**src/rtl/design_18_pkg.sv**
```systemverilog
// design_18_pkg: shared state encoding, default timeout and saturating increment
package design_18_pkg;

    typedef enum logic [1:0] {IDLE, ISSUE, WAIT, HOLD} state_t;

    localparam int TIMEOUT_DEF = 32;

    function automatic logic [31:0] sat_inc(input logic [31:0] v, input logic [31:0] max);
        return (v == max) ? v : v + 32'd1;
    endfunction

endpackage

```
**src/rtl/design_18_issuer_stat.sv**
```systemverilog
// design_18_issuer_stat: saturating completion and timeout counters
module design_18_issuer_stat
    import design_18_pkg::*;
#(
    parameter int CW = 16
) (
    input  logic          clk,
    input  logic          rst_n,
    input  logic          done_inc,
    input  logic          err_inc,
    output logic [CW-1:0] done_cnt,
    output logic [CW-1:0] err_cnt
);

    localparam logic [31:0] MAX = 32'({CW{1'b1}});

    logic [CW-1:0] done_q, done_d, err_q, err_d;

    always_comb begin
        done_d = done_inc ? CW'(sat_inc(32'(done_q), MAX)) : done_q;
        err_d  = err_inc  ? CW'(sat_inc(32'(err_q), MAX))  : err_q;
    end

    always_ff @(posedge clk or negedge rst_n) begin
        if (!rst_n) begin
            done_q <= '0;
            err_q  <= '0;
        end else begin
            done_q <= done_d;
            err_q  <= err_d;
        end
    end

    assign done_cnt = done_q;
    assign err_cnt  = err_q;

endmodule

```
**src/rtl/design_18_issuer.sv**
```systemverilog
// design_18_issuer: issues operand pairs to a start/valid engine and returns results with timeout
module design_18_issuer
    import design_18_pkg::*;
#(
    parameter int W       = 16,
    parameter int TIMEOUT = TIMEOUT_DEF,
    parameter int CW      = 16
) (
    input  logic          clk,
    input  logic          rst_n,
    input  logic          in_valid,
    output logic          in_ready,
    input  logic [W-1:0]  in_a,
    input  logic [W-1:0]  in_b,
    output logic          eng_start,
    output logic [W-1:0]  eng_a,
    output logic [W-1:0]  eng_b,
    input  logic [W-1:0]  eng_y,
    input  logic          eng_valid,
    output logic          res_valid,
    input  logic          res_ready,
    output logic [W-1:0]  res_y,
    output logic          res_err,
    output logic [CW-1:0] done_cnt,
    output logic [CW-1:0] err_cnt,
    output logic          busy
);

    localparam int WCW = $clog2(TIMEOUT);
    localparam logic [WCW-1:0] LAST = WCW'(TIMEOUT - 1);

    state_t         state_q, state_d;
    logic [W-1:0]   a_q, a_d, b_q, b_d, y_q, y_d;
    logic           err_q, err_d;
    logic [WCW-1:0] wcnt_q, wcnt_d;
    logic           done_p, err_p;

    always_comb begin
        state_d = state_q;
        a_d     = a_q;
        b_d     = b_q;
        y_d     = y_q;
        err_d   = err_q;
        wcnt_d  = wcnt_q;
        done_p  = 1'b0;
        err_p   = 1'b0;
        case (state_q)
            IDLE: if (in_valid) begin
                a_d     = in_a;
                b_d     = in_b;
                state_d = ISSUE;
            end
            ISSUE: begin
                wcnt_d  = '0;
                state_d = WAIT;
            end
            // a result arriving in the final wait cycle still counts as success
            WAIT: if (eng_valid) begin
                y_d     = eng_y;
                err_d   = 1'b0;
                done_p  = 1'b1;
                state_d = HOLD;
            end else if (wcnt_q == LAST) begin
                y_d     = '0;
                err_d   = 1'b1;
                err_p   = 1'b1;
                state_d = HOLD;
            end else begin
                wcnt_d = wcnt_q + WCW'(1);
            end
            HOLD: if (res_ready) state_d = IDLE;
        endcase
    end

    always_ff @(posedge clk or negedge rst_n) begin
        if (!rst_n) begin
            state_q <= IDLE;
            a_q     <= '0;
            b_q     <= '0;
            y_q     <= '0;
            err_q   <= 1'b0;
            wcnt_q  <= '0;
        end else begin
            state_q <= state_d;
            a_q     <= a_d;
            b_q     <= b_d;
            y_q     <= y_d;
            err_q   <= err_d;
            wcnt_q  <= wcnt_d;
        end
    end

    design_18_issuer_stat #(.CW(CW)) u_stat (
        .clk      (clk),
        .rst_n    (rst_n),
        .done_inc (done_p),
        .err_inc  (err_p),
        .done_cnt (done_cnt),
        .err_cnt  (err_cnt)
    );

    assign in_ready  = (state_q == IDLE);
    assign eng_start = (state_q == ISSUE);
    assign res_valid = (state_q == HOLD);
    assign busy      = (state_q != IDLE);
    assign eng_a     = a_q;
    assign eng_b     = b_q;
    assign res_y     = y_q;
    assign res_err   = err_q;

endmodule

```
**config.mk**
```make
export PLATFORM = asap7
export DESIGN_NAME = design_18_issuer
export DESIGN_NICKNAME = d
export VERILOG_FILES = /design/src/rtl/design_18_pkg.sv /design/src/rtl/design_18_issuer_stat.sv /design/src/rtl/design_18_issuer.sv
export SDC_FILE = /design/constraint.sdc
export NUM_CORES = 1
export LEC_CHECK = 0
export ABC_CLOCK_PERIOD_IN_PS = 565
export BUFFER_PORTS_ARGS = -buffer_cell BUFx2_ASAP7_75t_R
export CORE_AREA = 1 1 13.4 13.6
export CORNER = TC
export CTS_CLUSTER_DIAMETER = 5
export DETAILED_ROUTE_END_ITERATION = 10
export DIE_AREA = 0 0 14.4 14.6
export SLEW_MARGIN = 20
export SYNTH_ARGS = -nofsm -noshare
export SYNTH_HDL_FRONTEND = slang
export SYNTH_SLANG_ARGS = --single-unit
```
**constraint.sdc**
```tcl
# times in ps, capacitances in fF
create_clock -name clk -period 565 [get_ports clk]
set_input_delay 113 -clock clk [delete_from_list [all_inputs] [get_ports clk]]
set_output_delay 113 -clock clk [all_outputs]
set_load 1 [all_outputs]
```
==> After elaboration in Yosys (flattened, before gate mapping) <==
Cells that the tools add are included.
{ "totals": {"register_bits": 88, "inputBits": 53, "out_inout_bits": 85, "word_cells": 51} }
{ "classes": {"add_sub_neg": 3, "eq_ne": 11, "muxes": 17, "n_bitwise": 2, "reduce_logical": 10} }
{ "op_table": {"columns": ["cell", "count"], "rows": [
  ["adder 16 x 1 -> 16 bit (second input constant)", 2],
  ["equality test 16 bit (second input constant)", 2],
  ["two-way mux 16 bit", 2],
  ["two-way mux 5 bit", 2],
  ["one-hot mux 5 bit (2 select lines)", 1],
  ["two-way mux 2 bit", 4],
  ["one-hot mux 2 bit (4 select lines)", 1],
  ["AND reduction 2 bit", 4],
  ["two-way mux 1 bit", 7],
  ["!= test 2 bit (second input constant)", 3],
  ["AND reduction 3 bit", 2],
  ["nonzero test 2 bit", 3],
  ["adder 5 x 1 -> 5 bit (second input constant)", 1],
  ["equality test 5 bit (second input constant)", 1],
  ["equality test 2 bit (second input constant)", 2],
  ["!= test 3 bit (second input constant)", 1],
  ["equality test 2 x 1 -> 1 bit (second input constant)", 1],
  ["zero test 2 bit", 1],
  ["!= test 2 x 1 -> 1 bit (second input constant)", 1],
  ["NOT 1 bit", 2]
]} }

==> Longest topological paths before layout <==
Gate-level depths: netlist (run 1).
{ "depth": {"depth_word": 5, "mapped_depth": 7, "ltp_nobuf": 5} }

==> Modules after synthesis <==
From an unflattened synthesis (run 1), not the netlist that was laid out.
{ "hier_totals": {"hier_cells": 408, "hier_area_um2": 61.149} }
{ "modules_own_cells": {"columns": ["mod", "instances", "cells_per_inst", "area_each_um2", "seq_area_each_um2"], "rows": [
  ["design_18_issuer", 1, 244, 36.771, 21.228],
  ["design_18_issuer_stat", 1, 164, 24.378, 12.131]
]} }

==> Worst setup path after synthesis (run 1) <==
OpenSTA, ideal clock, no wires.
{ "synth_timing": {"path_type": "input to register", "start": "input eng_valid", "end": "register u_stat.err_q[8], in the netlist u_stat.err_cnt[8]", "setup_ps": 25.2, "t_arrival_ps": 330.0, "required_time_ps": 539.8, "path_slack_ps": 209.8, "path_stages": 7, "n_path_buf": 2, "path_cell_list": "OR5x1 OR4x1 BUFx6f AO21x1 BUFx6f OR5x1 XNOR2x1"} }
{ "synth_between": {"elab_chain_len": 3} }
{ "synth_lines": {"columns": ["element", "line", "source"], "rows": [
  ["from (decl)", "design_18_issuer.sv:19", "input logic eng_valid,"],
  ["two-way mux 1 bit", "design_18_issuer.sv:58", "WAIT: if (eng_valid) begin"],
  ["two-way mux 1 bit", "design_18_issuer.sv:47", "case (state_q)"],
  ["AND reduction 2 bit (no source line)", null, null],
  ["to (signal assigned)", "design_18_issuer_stat.sv:30", "err_q <= err_d;"],
  ["to (decl)", "design_18_issuer_stat.sv:17", "logic [CW-1:0] done_q, done_d, err_q, err_d;"]
]} }
No other way between the ends.
A chain may end at the register's enable or synchronous reset.

==> Worst setup path in the final report (run 1) <==
{ "layout_timing": {"start": "register state_q[0]", "end": "output eng_start"} }
{ "layout_between": {"elab_chain_len": 1} }
{ "layout_lines": {"columns": ["element", "line", "source"], "rows": [
  ["from (decl)", "design_18_issuer.sv:32", "state_t state_q, state_d;"],
  ["from (signal assigned)", "design_18_issuer.sv:84", "state_q <= state_d;"],
  ["equality test 2 x 1 -> 1 bit", "design_18_issuer.sv:103", "assign eng_start = (state_q == ISSUE);"],
  ["to (decl)", "design_18_issuer.sv:15", "output logic eng_start,"]
]} }
No other way between the ends.

==> results of run 1 <==
registers in the layout, summed over array words and instances, names as in the netlist:
name,count
res_err,1
res_y,16
u_stat.err_cnt,16
wcnt_q,5
eng_a,16
eng_b,16
u_stat.done_cnt,16
state_q,2
through the flow:
stage	instance area [um2]	setup WS, ps	power [mW]	instances
2_1_floorplan	63.9	210	0.492	492
3_3_place_gp	75.3	146	0.585	705
3_5_place_dp	75.3	143	0.589	705
4_1_cts	77.2	198	0.710	721
5_1_grt	77.2	186	0.736	721
6_report	77.2	199	0.704	721
cells in the final DEF (no fill, tap or decap):
master / count
AND2x2: 9
AND3x1: 6
AND4x1: 1
AO21x1: 42
AO22x1: 1
AO32x1: 16
AOI21x1: 4
BUFx10: 1
BUFx2: 137
BUFx3: 3
BUFx4: 9
BUFx8: 4
DFFASRHQNx1: 88
INVx1: 94
INVx3: 1
NAND2x1: 5
NOR2x1: 41
NOR3x1: 2
OA21x2: 3
OAI21x1: 11
OR2x2: 3
OR3x1: 16
OR4x1: 12
OR4x2: 1
OR5x1: 10
TIEHIx1: 88
XNOR2x1: 4
XNOR2x2: 17
kinds of logic (layout without fill, tap and decap cells):
family          Yosys count  count (layout)  share of synthesized area
simple gates            106             106                      0.165
other cells               1              88                   0.000728
flops                    88              88                      0.555
compound gates           77              77                      0.129
xor+xnor                 21              21                     0.0571
buf+inv                 112             249                     0.0927
power groups by stage:
stage	Sequential, mW	Combinational [mW]	Clock (mW)
2_1_floorplan	0.302	0.190	0
3_5_place_dp	0.314	0.275	0
5_1_grt	0.313	0.292	0.131
4_1_cts	0.309	0.276	0.125
3_3_place_gp	0.312	0.273	0
6_report	0.309	0.274	0.122
per-layer routing:
metal / share of wire / global-route usage
M4: 0.099 / 0.0273
M5: 0.057 / 0.0348
M6: 0 / 0
M7: 0 / 0
M3: 0.44 / 0.128
M2: 0.41 / 0.174
area by class of cell:
class	instances	area, um2
fill	866	76.4
sequential	88	33.4
multi-input combinational	204	21.1
timing repair buffer	139	10.2
inverter	94	4.11
tie	88	3.85
tap	92	2.68
clock buffer	15	1.90
clock inverter	1	0.0729
path summary, 6_finish.rpt:
kind | to | slack [ps]
max | eng_start | 199
min | state_q[1]$_DFFE_PN0P_ | 56
max reg2reg | u_stat.err_cnt[8]$_DFFE_PN0P_ | 225
min reg2reg | u_stat.err_cnt[15]$_DFFE_PN0P_ | 59
max in group asynchronous | u_stat.err_cnt[1]$_DFFE_PN0P_ | 353
min in group asynchronous | u_stat.err_cnt[7]$_DFFE_PN0P_ | 78
==> results.ini, run 1 <==
[run_status]
status=finished clean

[power_and_ir_drop]
p_int_mw=0.463
comb_power_share=0.389
p_seq_frac=0.438
p_per_area_nw_per_um2=9120
vdd_drop_max_mv=1.85
leakage_nw=46.1
p_sw_mw=0.242
switching_share=0.343
p_clk_frac=0.173

[critical_path]
slowest_stage=DFFASRHQNx1
worst-path-stages=3
path_cells=INVx1 > AND2x2 > BUFx2
rr_worst_depth=5
cpPeakStageDelay_ps=94
crit_path_end_kind=primary output
critPathMaxFanout=11
cp.required_ps=452
critical_path.top_delay_family=flip-flops
cp-start-kind=register
crit_arrival_ps=253
crit_start=state_q[0]$_DFFE_PN0P_
critical_path_class=reg2out
crit_buf_inv=2
rr_startpoint=state_q[0]$_DFFE_PN0P_

[timing]
max_freq_ghz=2.73
worst_pin_slew_ps=235
finalCritPeriodShare=0.648
setup_tns_ps=0
hold_ws_ps=56.3
max_slew_margin=0.266
hold_viol_final=0
fin_crit_ps=366
rsz0062_at_grt=false
clock-skew-final_ps=4.24
finalSetupViolCount=0
finalMaxSlewViolations=0

[synthesis]
synth_ff_type=DFFASRHQNx1
synth_top_area_frac=0.555
ys_warn_count=1
synth_cells=405
ys_ff_latch=88
ys_seq_area_frac=0.555
synth_area_leaders=DFFASRHQNx1 56%, INVx1 6.8%, AO21x1 6.1%
synth_cell_types=24
avgSynthCellArea_um2=0.148
yosysMostFrequentCell=INVx1
async_flop_share=1.00
synth_top_cell_by_area=DFFASRHQNx1
syn-cell-area_um2=60.1
synth_commonest_cells=94 x INVx1, 88 x DFFASRHQNx1, 42 x AO21x1

[cts]
path_clk_slew_ps=25
cts_tree=built
clock-sinks=88
postCtsSetupBuffers=0
cts.repair.resized=0
clockRootBuffer=BUFx4
ctsLongestPathBuffers=2
cts_hold_buf=0
insertion_delay_ps=65
cts_max_level=3
numCtsBuffers=9

[drt]
m3WireLength_um=541
postRouteAntennaNets=0
num_vias=4349
routed_wl_mm=1.24
post-route-drc-count=0
wl_m4_um=123
wl_per_cell_um=1.72
wl_m2_um=502
drt_first_pass_iters=3
viasPerCell=6.03
dr.first_iter.drc_count=109

[cells_and_area]
post-route-util=0.503
drive_gt1_frac=0.299
antenna_cells=0
final_net_count=677
area_growth_pct=28.6

[grt]
grt_pass1_vias=4077
grt_use_total=0.0734
grt-ovfl-total=0
grt_start_max_net_pins=73
grt_pass1_wl_mm=1.99

[floorplanning]
num_rows=46
die_h_um=14.6
coreArea_um2=154
die_x_um=14.4
ios=138
start_util=0.391
dieArea_um2=210

[placed_design]
dp_hpwl_um=908
port_buffers=137
gp_congestion=0.554

[min_path]
min_path_type=in2reg
hp-start=res_ready
hold_path_depth=2

[run]
maxCapViolCount=0

(Power assumes the default switching activity.)
==> run 2: changes to the inputs <==
--- a/config.mk
+++ b/config.mk
@@ -5,13 +5,14 @@
 export SDC_FILE = /design/constraint.sdc
 export NUM_CORES = 1
 export LEC_CHECK = 0
-export ABC_CLOCK_PERIOD_IN_PS = 565
+export ABC_CLOCK_PERIOD_IN_PS = 310
 export BUFFER_PORTS_ARGS = -buffer_cell BUFx2_ASAP7_75t_R
 export CORE_AREA = 1 1 13.4 13.6
 export CORNER = TC
 export CTS_CLUSTER_DIAMETER = 5
 export DETAILED_ROUTE_END_ITERATION = 10
 export DIE_AREA = 0 0 14.4 14.6
+export PLACE_DENSITY = 0.67
 export SLEW_MARGIN = 20
 export SYNTH_ARGS = -nofsm -noshare
 export SYNTH_HDL_FRONTEND = slang
==> constraint.sdc (replaced) <==
# times in ps, capacitances in fF
create_clock -name clk -period 310 [get_ports clk]
set_input_delay 62 -clock clk [delete_from_list [all_inputs] [get_ports clk]]
set_output_delay 62 -clock clk [all_outputs]
set_load 1 [all_outputs]
==> results.ini, run 2 (synthesized netlist as in run 1, its figures left out) <==
[grt]
grt_pass1_wl_mm=1.94  ; was 1.99 mm
grt_use_total=0.0713  ; was 0.0734
grt_pass1_vias=4110  ; was 4077
grt-ovfl-total=0  ; unchanged
grt_start_max_net_pins=65  ; was 73

[floorplanning]
ios=138  ; unchanged
dieArea_um2=210  ; unchanged
die_x_um=14.4  ; unchanged
coreArea_um2=154  ; unchanged
num_rows=46  ; unchanged
start_util=0.391  ; unchanged
die_h_um=14.6  ; unchanged

[placed_design]
dp_hpwl_um=944  ; was 908 um
port_buffers=137  ; unchanged
dpl.cell_count=725  ; was 705
pre_cts_slack_ps=0.340  ; was 143 ps
gp_congestion=0.543  ; was 0.554

[cts]
ctsLongestPathBuffers=2  ; unchanged
cts_tree=built  ; unchanged
cts.repair.resized=0  ; unchanged
numCtsBuffers=9  ; unchanged
clockRootBuffer=BUFx4  ; unchanged
cts_max_level=3  ; unchanged
insertion_delay_ps=64  ; was 65 ps
path_clk_slew_ps=26  ; was 25 ps
clock-sinks=88  ; unchanged

[timing]
clock-skew-final_ps=4.19  ; was 4.24 ps
max_freq_ghz=3.38
fin_crit_ps=296
hold_ws_ps=5.96  ; was 56.3 ps
setup_tns_ps=0  ; unchanged
finalMaxSlewViolations=0  ; unchanged
timing.final.ws_setup_ps=14.0  ; was 199 ps
hold_viol_final=0  ; unchanged
finalCritPeriodShare=0.955
finalSetupViolCount=0  ; unchanged
max_slew_margin=0.596  ; was 0.266
worst_pin_slew_ps=129  ; was 235 ps
rsz0062_at_grt=false  ; unchanged

[run]
maxCapViolCount=0  ; unchanged

[drt]
viasPerCell=6.00  ; was 6.03
num_vias=4449  ; was 4349
wl_per_cell_um=1.65  ; was 1.72 um
postRouteAntennaNets=0  ; unchanged
dr.first_iter.drc_count=148  ; was 109
drt_first_pass_iters=4  ; was 3
routed_wl_mm=1.23  ; was 1.24 mm
post-route-drc-count=0  ; unchanged

[critical_path]
critical_path_class=reg2reg  ; was reg2out
slowest_stage=DFFASRHQNx1  ; unchanged
crit_arrival_ps=342  ; was 253 ps
cpPeakStageDelay_ps=64  ; was 94 ps
critPathMaxFanout=8  ; was 11
cp.required_ps=356  ; was 452 ps
crit_path_end_kind=register  ; was primary output
cpMostUsedCell=OR5x1
cp-start-kind=register  ; unchanged
path_cells=OR5x1 > OR4x1 > AO21x1 > OR5x1 > XNOR2x1  ; was INVx1 > AND2x2 > BUFx2

[min_path]
min_path_type=in2reg  ; unchanged

[power_and_ir_drop]
vdd_drop_max_mv=3.44  ; was 1.85 mV
leakage_nw=48.8  ; was 46.1 nW
p_per_area_nw_per_um2=16300  ; was 9120 nW/um2

[cells_and_area]
fillCellCount=802  ; was 866
antenna_cells=0  ; unchanged
mostFrequentLayoutCell=BUFx2  ; unchanged
area_growth_pct=31.4  ; was 28.6%
drive_gt1_frac=0.320  ; was 0.299
final_net_count=699  ; was 677
instances_no_fill=741  ; was 721
post-route-util=0.514  ; was 0.503
final_cell_mix=138 x BUFx2, 94 x INVx1, 88 x DFFASRHQNx1, 88 x TIEHIx1, 42 x AO21x1  ; was 137 x BUFx2, 94 x INVx1, 88 x DFFASRHQNx1, 88 x TIEHIx1, 42 x AO21x1

[run_status]
status=finished clean  ; unchanged

## run 2: cell count changes in the layout (fill, tap and decap cells not counted), sizes merged
cell / before / now
INV: 95 / 96
BUF: 154 / 173
## run 2: timing repair
| action | in CTS | in global routing |
|---|---|---|
| hold buffers | 1 | 0 |
| endpoints found under the hold margin | 10 | 0 |
| endpoints found under the setup margin | 0 | 1 |
| setup buffers | 0 | 1 |
## run 2: critical path: cells and delay by family (launching register included)
kind	cells	cell delay (ps)
AO/OA/AOI/OAI	1	47
XOR/XNOR	1	14
flip-flops	1	64
AND/OR/NAND/NOR	3	150
## run 2: path summary, 6_finish.rpt
check / slack [ps] / from / end / depth (start not counted)
min: 6 / res_ready / state_q[1]$_DFFE_PN0P_ / 2
max reg2reg: 14 / wcnt_q[0]$_DFFE_PN0P_ / u_stat.err_cnt[8]$_DFFE_PN0P_ / 5
min reg2reg: 59 / u_stat.done_cnt[15]$_DFFE_PN0P_ / u_stat.done_cnt[15]$_DFFE_PN0P_ / 1
max: 14 / wcnt_q[0]$_DFFE_PN0P_ / u_stat.err_cnt[8]$_DFFE_PN0P_ / 5
min in group asynchronous: 15 / rst_n / u_stat.err_cnt[13]$_DFFE_PN0P_ / 2
max in group asynchronous: 203 / rst_n / u_stat.done_cnt[10]$_DFFE_PN0P_ / 3
## run 2: layout make-up
class | instances | area, um2 | area share
repair buffers | 161 | 12.3 | 0.155
flip-flops and latches | 88 | 33.4 | 0.423
multi-input cells | 204 | 21.1 | 0.267
well taps | 92 | 2.68 | 0.0340
tie cells | 88 | 3.85 | 0.0488
clock inverters | 2 | 0.160 | 0.00203
clock buffers | 12 | 1.40 | 0.0177
inverters | 94 | 4.11 | 0.0521
## run 2: power breakdown
part	switching (mW)	internal (mW)	total, mW
combinational	0.269	0.286	0.555
sequential	0.0699	0.469	0.539
clock	0.107	0.0853	0.192
total	0.446	0.841	1.29
## run 2: layer usage
metal	vias up	GRT usage	wire length [um]
M4	73	0.0254	128
M6	0	0	0
M7	-	0	0
M1	1682	-	-
M3	279	0.123	542
M2	2415	0.167	478
M5	0	0.0391	76
## run 2: metrics by stage
stage / total power [mW] / instance area [um2]
after floorplan: 0.897 / 63.9
after global placement: 1.09 / 77.2
after detailed placement: 1.10 / 77.2
after CTS: 1.29 / 78.8
after global routing: 1.34 / 78.9
final: 1.29 / 78.9
==> run 3: changes to the inputs <==
--- a/config.mk
+++ b/config.mk
@@ -12,7 +12,8 @@
 export CTS_CLUSTER_DIAMETER = 5
 export DETAILED_ROUTE_END_ITERATION = 10
 export DIE_AREA = 0 0 14.4 14.6
-export PLACE_DENSITY = 0.67
+export GPL_TIMING_DRIVEN = 0
+export PLACE_DENSITY_LB_ADDON = 0.3
 export SLEW_MARGIN = 20
 export SYNTH_ARGS = -nofsm -noshare
 export SYNTH_HDL_FRONTEND = slang
==> results.ini, run 3 (synthesized netlist as in run 1, its figures left out) <==
[run_status]
status=finished clean  ; unchanged

[placed_design]
post_dp_cell_area_um2=77.2  ; unchanged
port_buffers=137  ; unchanged
dpl.cell_count=723  ; was 725
dp_hpwl_um=987  ; was 944 um
pre_cts_slack_ps=-15.4  ; was 0.340 ps
gp_congestion=0.569  ; was 0.543

[timing]
worst_pin_slew_ps=107  ; was 129 ps
finalCritPeriodShare=0.973  ; was 0.955
clock-skew-final_ps=4.11  ; was 4.19 ps
max_freq_ghz=3.32  ; was 3.38 GHz
timing.final.ws_setup_ps=8.41  ; was 14.0 ps
hold_ws_ps=4.75  ; was 5.96 ps
fin_crit_ps=302  ; was 296 ps
finalSetupViolCount=0  ; unchanged
finalMaxSlewViolations=0  ; unchanged
max_slew_margin=0.666  ; was 0.596
hold_viol_final=0  ; unchanged
rsz0062_at_grt=false  ; unchanged
setup_tns_ps=0  ; unchanged

[power_and_ir_drop]
vdd_drop_max_mv=3.33  ; was 3.44 mV
finalPower_mw=1.32  ; was 1.29 mW
leakage_nw=51.6  ; was 48.8 nW
p_per_area_nw_per_um2=16400  ; was 16300 nW/um2

[cts]
ctsLongestPathBuffers=2  ; unchanged
insertion_delay_ps=65  ; was 64 ps
clockRootBuffer=BUFx4  ; unchanged
path_clk_slew_ps=26  ; about the same
numCtsBuffers=9  ; unchanged
clock-sinks=88  ; unchanged
cts_max_level=3  ; unchanged
cts_tree=built  ; unchanged

[cells_and_area]
antenna_cells=0  ; unchanged
regArea_um2=33.4  ; unchanged
area_growth_pct=34.1  ; was 31.4%
instances_no_fill=756  ; was 741
fillCellCount=820  ; was 802
multiInputGateArea_um2=21.1  ; about the same
final_cell_mix=153 x BUFx2, 94 x INVx1, 88 x DFFASRHQNx1, 88 x TIEHIx1, 42 x AO21x1  ; was 138 x BUFx2, 94 x INVx1, 88 x DFFASRHQNx1, 88 x TIEHIx1, 42 x AO21x1
final_net_count=712  ; was 699
mostFrequentLayoutCell=BUFx2  ; unchanged
drive_gt1_frac=0.337  ; was 0.320
design_area_um2=80.5  ; was 78.9 um2
post-route-util=0.524  ; was 0.514

[critical_path]
cp.required_ps=361  ; was 356 ps
crit_path_end_kind=register  ; unchanged
cp-start-kind=register  ; unchanged
critical_path_class=reg2reg  ; unchanged
crit_arrival_ps=353  ; was 342 ps
critPathMaxFanout=8  ; unchanged

[grt]
grt_pass1_vias=4306  ; was 4110
grt_use_total=0.0749  ; was 0.0713
grt-ovfl-total=0  ; unchanged
grt_start_max_net_pins=32  ; was 65
grt_pass1_wl_mm=2.04  ; was 1.94 mm

[drt]
drt_first_pass_iters=4  ; unchanged
postRouteAntennaNets=0  ; unchanged
wl_m2_um=511  ; was 478 um
post-route-drc-count=0  ; unchanged
dr.first_iter.drc_count=131  ; was 148
routed_wl_mm=1.29  ; was 1.23 mm
wl_m4_um=122  ; was 128 um
m3WireLength_um=591  ; was 542 um
wl_per_cell_um=1.70  ; was 1.65 um
viasPerCell=5.95  ; was 6.00
num_vias=4499  ; was 4449

[run]
maxCapViolCount=0  ; unchanged

[floorplanning]
dieArea_um2=210  ; unchanged
num_rows=46  ; unchanged
start_util=0.391  ; unchanged
ios=138  ; unchanged
die_h_um=14.6  ; unchanged
die_x_um=14.4  ; unchanged
coreArea_um2=154  ; unchanged

[min_path]
min_path_type=in2reg  ; unchanged

## run 3: cell types whose count changed in the layout (fill, tap and decap cells not counted), sizes merged
cell  change
BUF      +16
INV       -1
## run 3: final timing paths
check	slack, ps	cells past startpoint	endpoint	startpoint
max in group asynchronous	211	3	u_stat.done_cnt[11]$_DFFE_PN0P_	rst_n
worst max register to register	8	6	u_stat.done_cnt[9]$_DFFE_PN0P_	u_stat.done_cnt[4]$_DFFE_PN0P_
min in group asynchronous	19	2	eng_b[10]$_DFFE_PN0P_	rst_n
worst max-delay path	8	6	u_stat.done_cnt[9]$_DFFE_PN0P_	u_stat.done_cnt[4]$_DFFE_PN0P_
worst min-delay path	5	2	state_q[1]$_DFFE_PN0P_	res_ready
worst min register to register	59	1	u_stat.err_cnt[15]$_DFFE_PN0P_	u_stat.err_cnt[15]$_DFFE_PN0P_
## run 3: final cells by class
type                            count  share of cell area
Buffer                             17              0.0167
Clock buffer                       15              0.0226
Clock inverter                      1            0.000905
Inverter                           94              0.0510
Multi-Input combinational cell    204               0.262
Sequential cell                    88               0.414
Tap cell                           92              0.0333
Tie cell                           88              0.0478
Timing Repair Buffer              157               0.152
## run 3: layer usage
| layer | part of all wire | global-route usage | vias up |
|---|---|---|---|
| M1 | - | - | 1709 |
| M6 | 0 | 0 | 0 |
| M7 | 0 | 0 | - |
| M3 | 0.46 | 0.140 | 293 |
| M5 | 0.046 | 0.0316 | 0 |
| M4 | 0.095 | 0.0245 | 68 |
| M2 | 0.40 | 0.173 | 2429 |
## run 3: power by group
part | leakage (nW) | total [mW] | switching [mW] | internal [mW]
Combinational | 34.0 | 0.565 | 0.272 | 0.292
Sequential | 15.3 | 0.541 | 0.0715 | 0.469
Clock | 2.38 | 0.217 | 0.109 | 0.108
Total | 51.6 | 1.32 | 0.452 | 0.870
## run 3: repair_timing
action	CTS	global route
hold buffers	0	1
setup buffers	9	8
pin swaps	1	2
gates resized for setup	2	1
hold endpoints to repair	0	1
setup endpoints to repair	11	10
gates cloned	0	0
## run 3: worst max-delay path, cell delays in order (launching register included)
cell         delay [ps]
DFFASRHQNx1          73
OR4x1                43
OR5x1                51
OR2x2                25
BUFx3                25
OR3x1                37
XNOR2x2              32
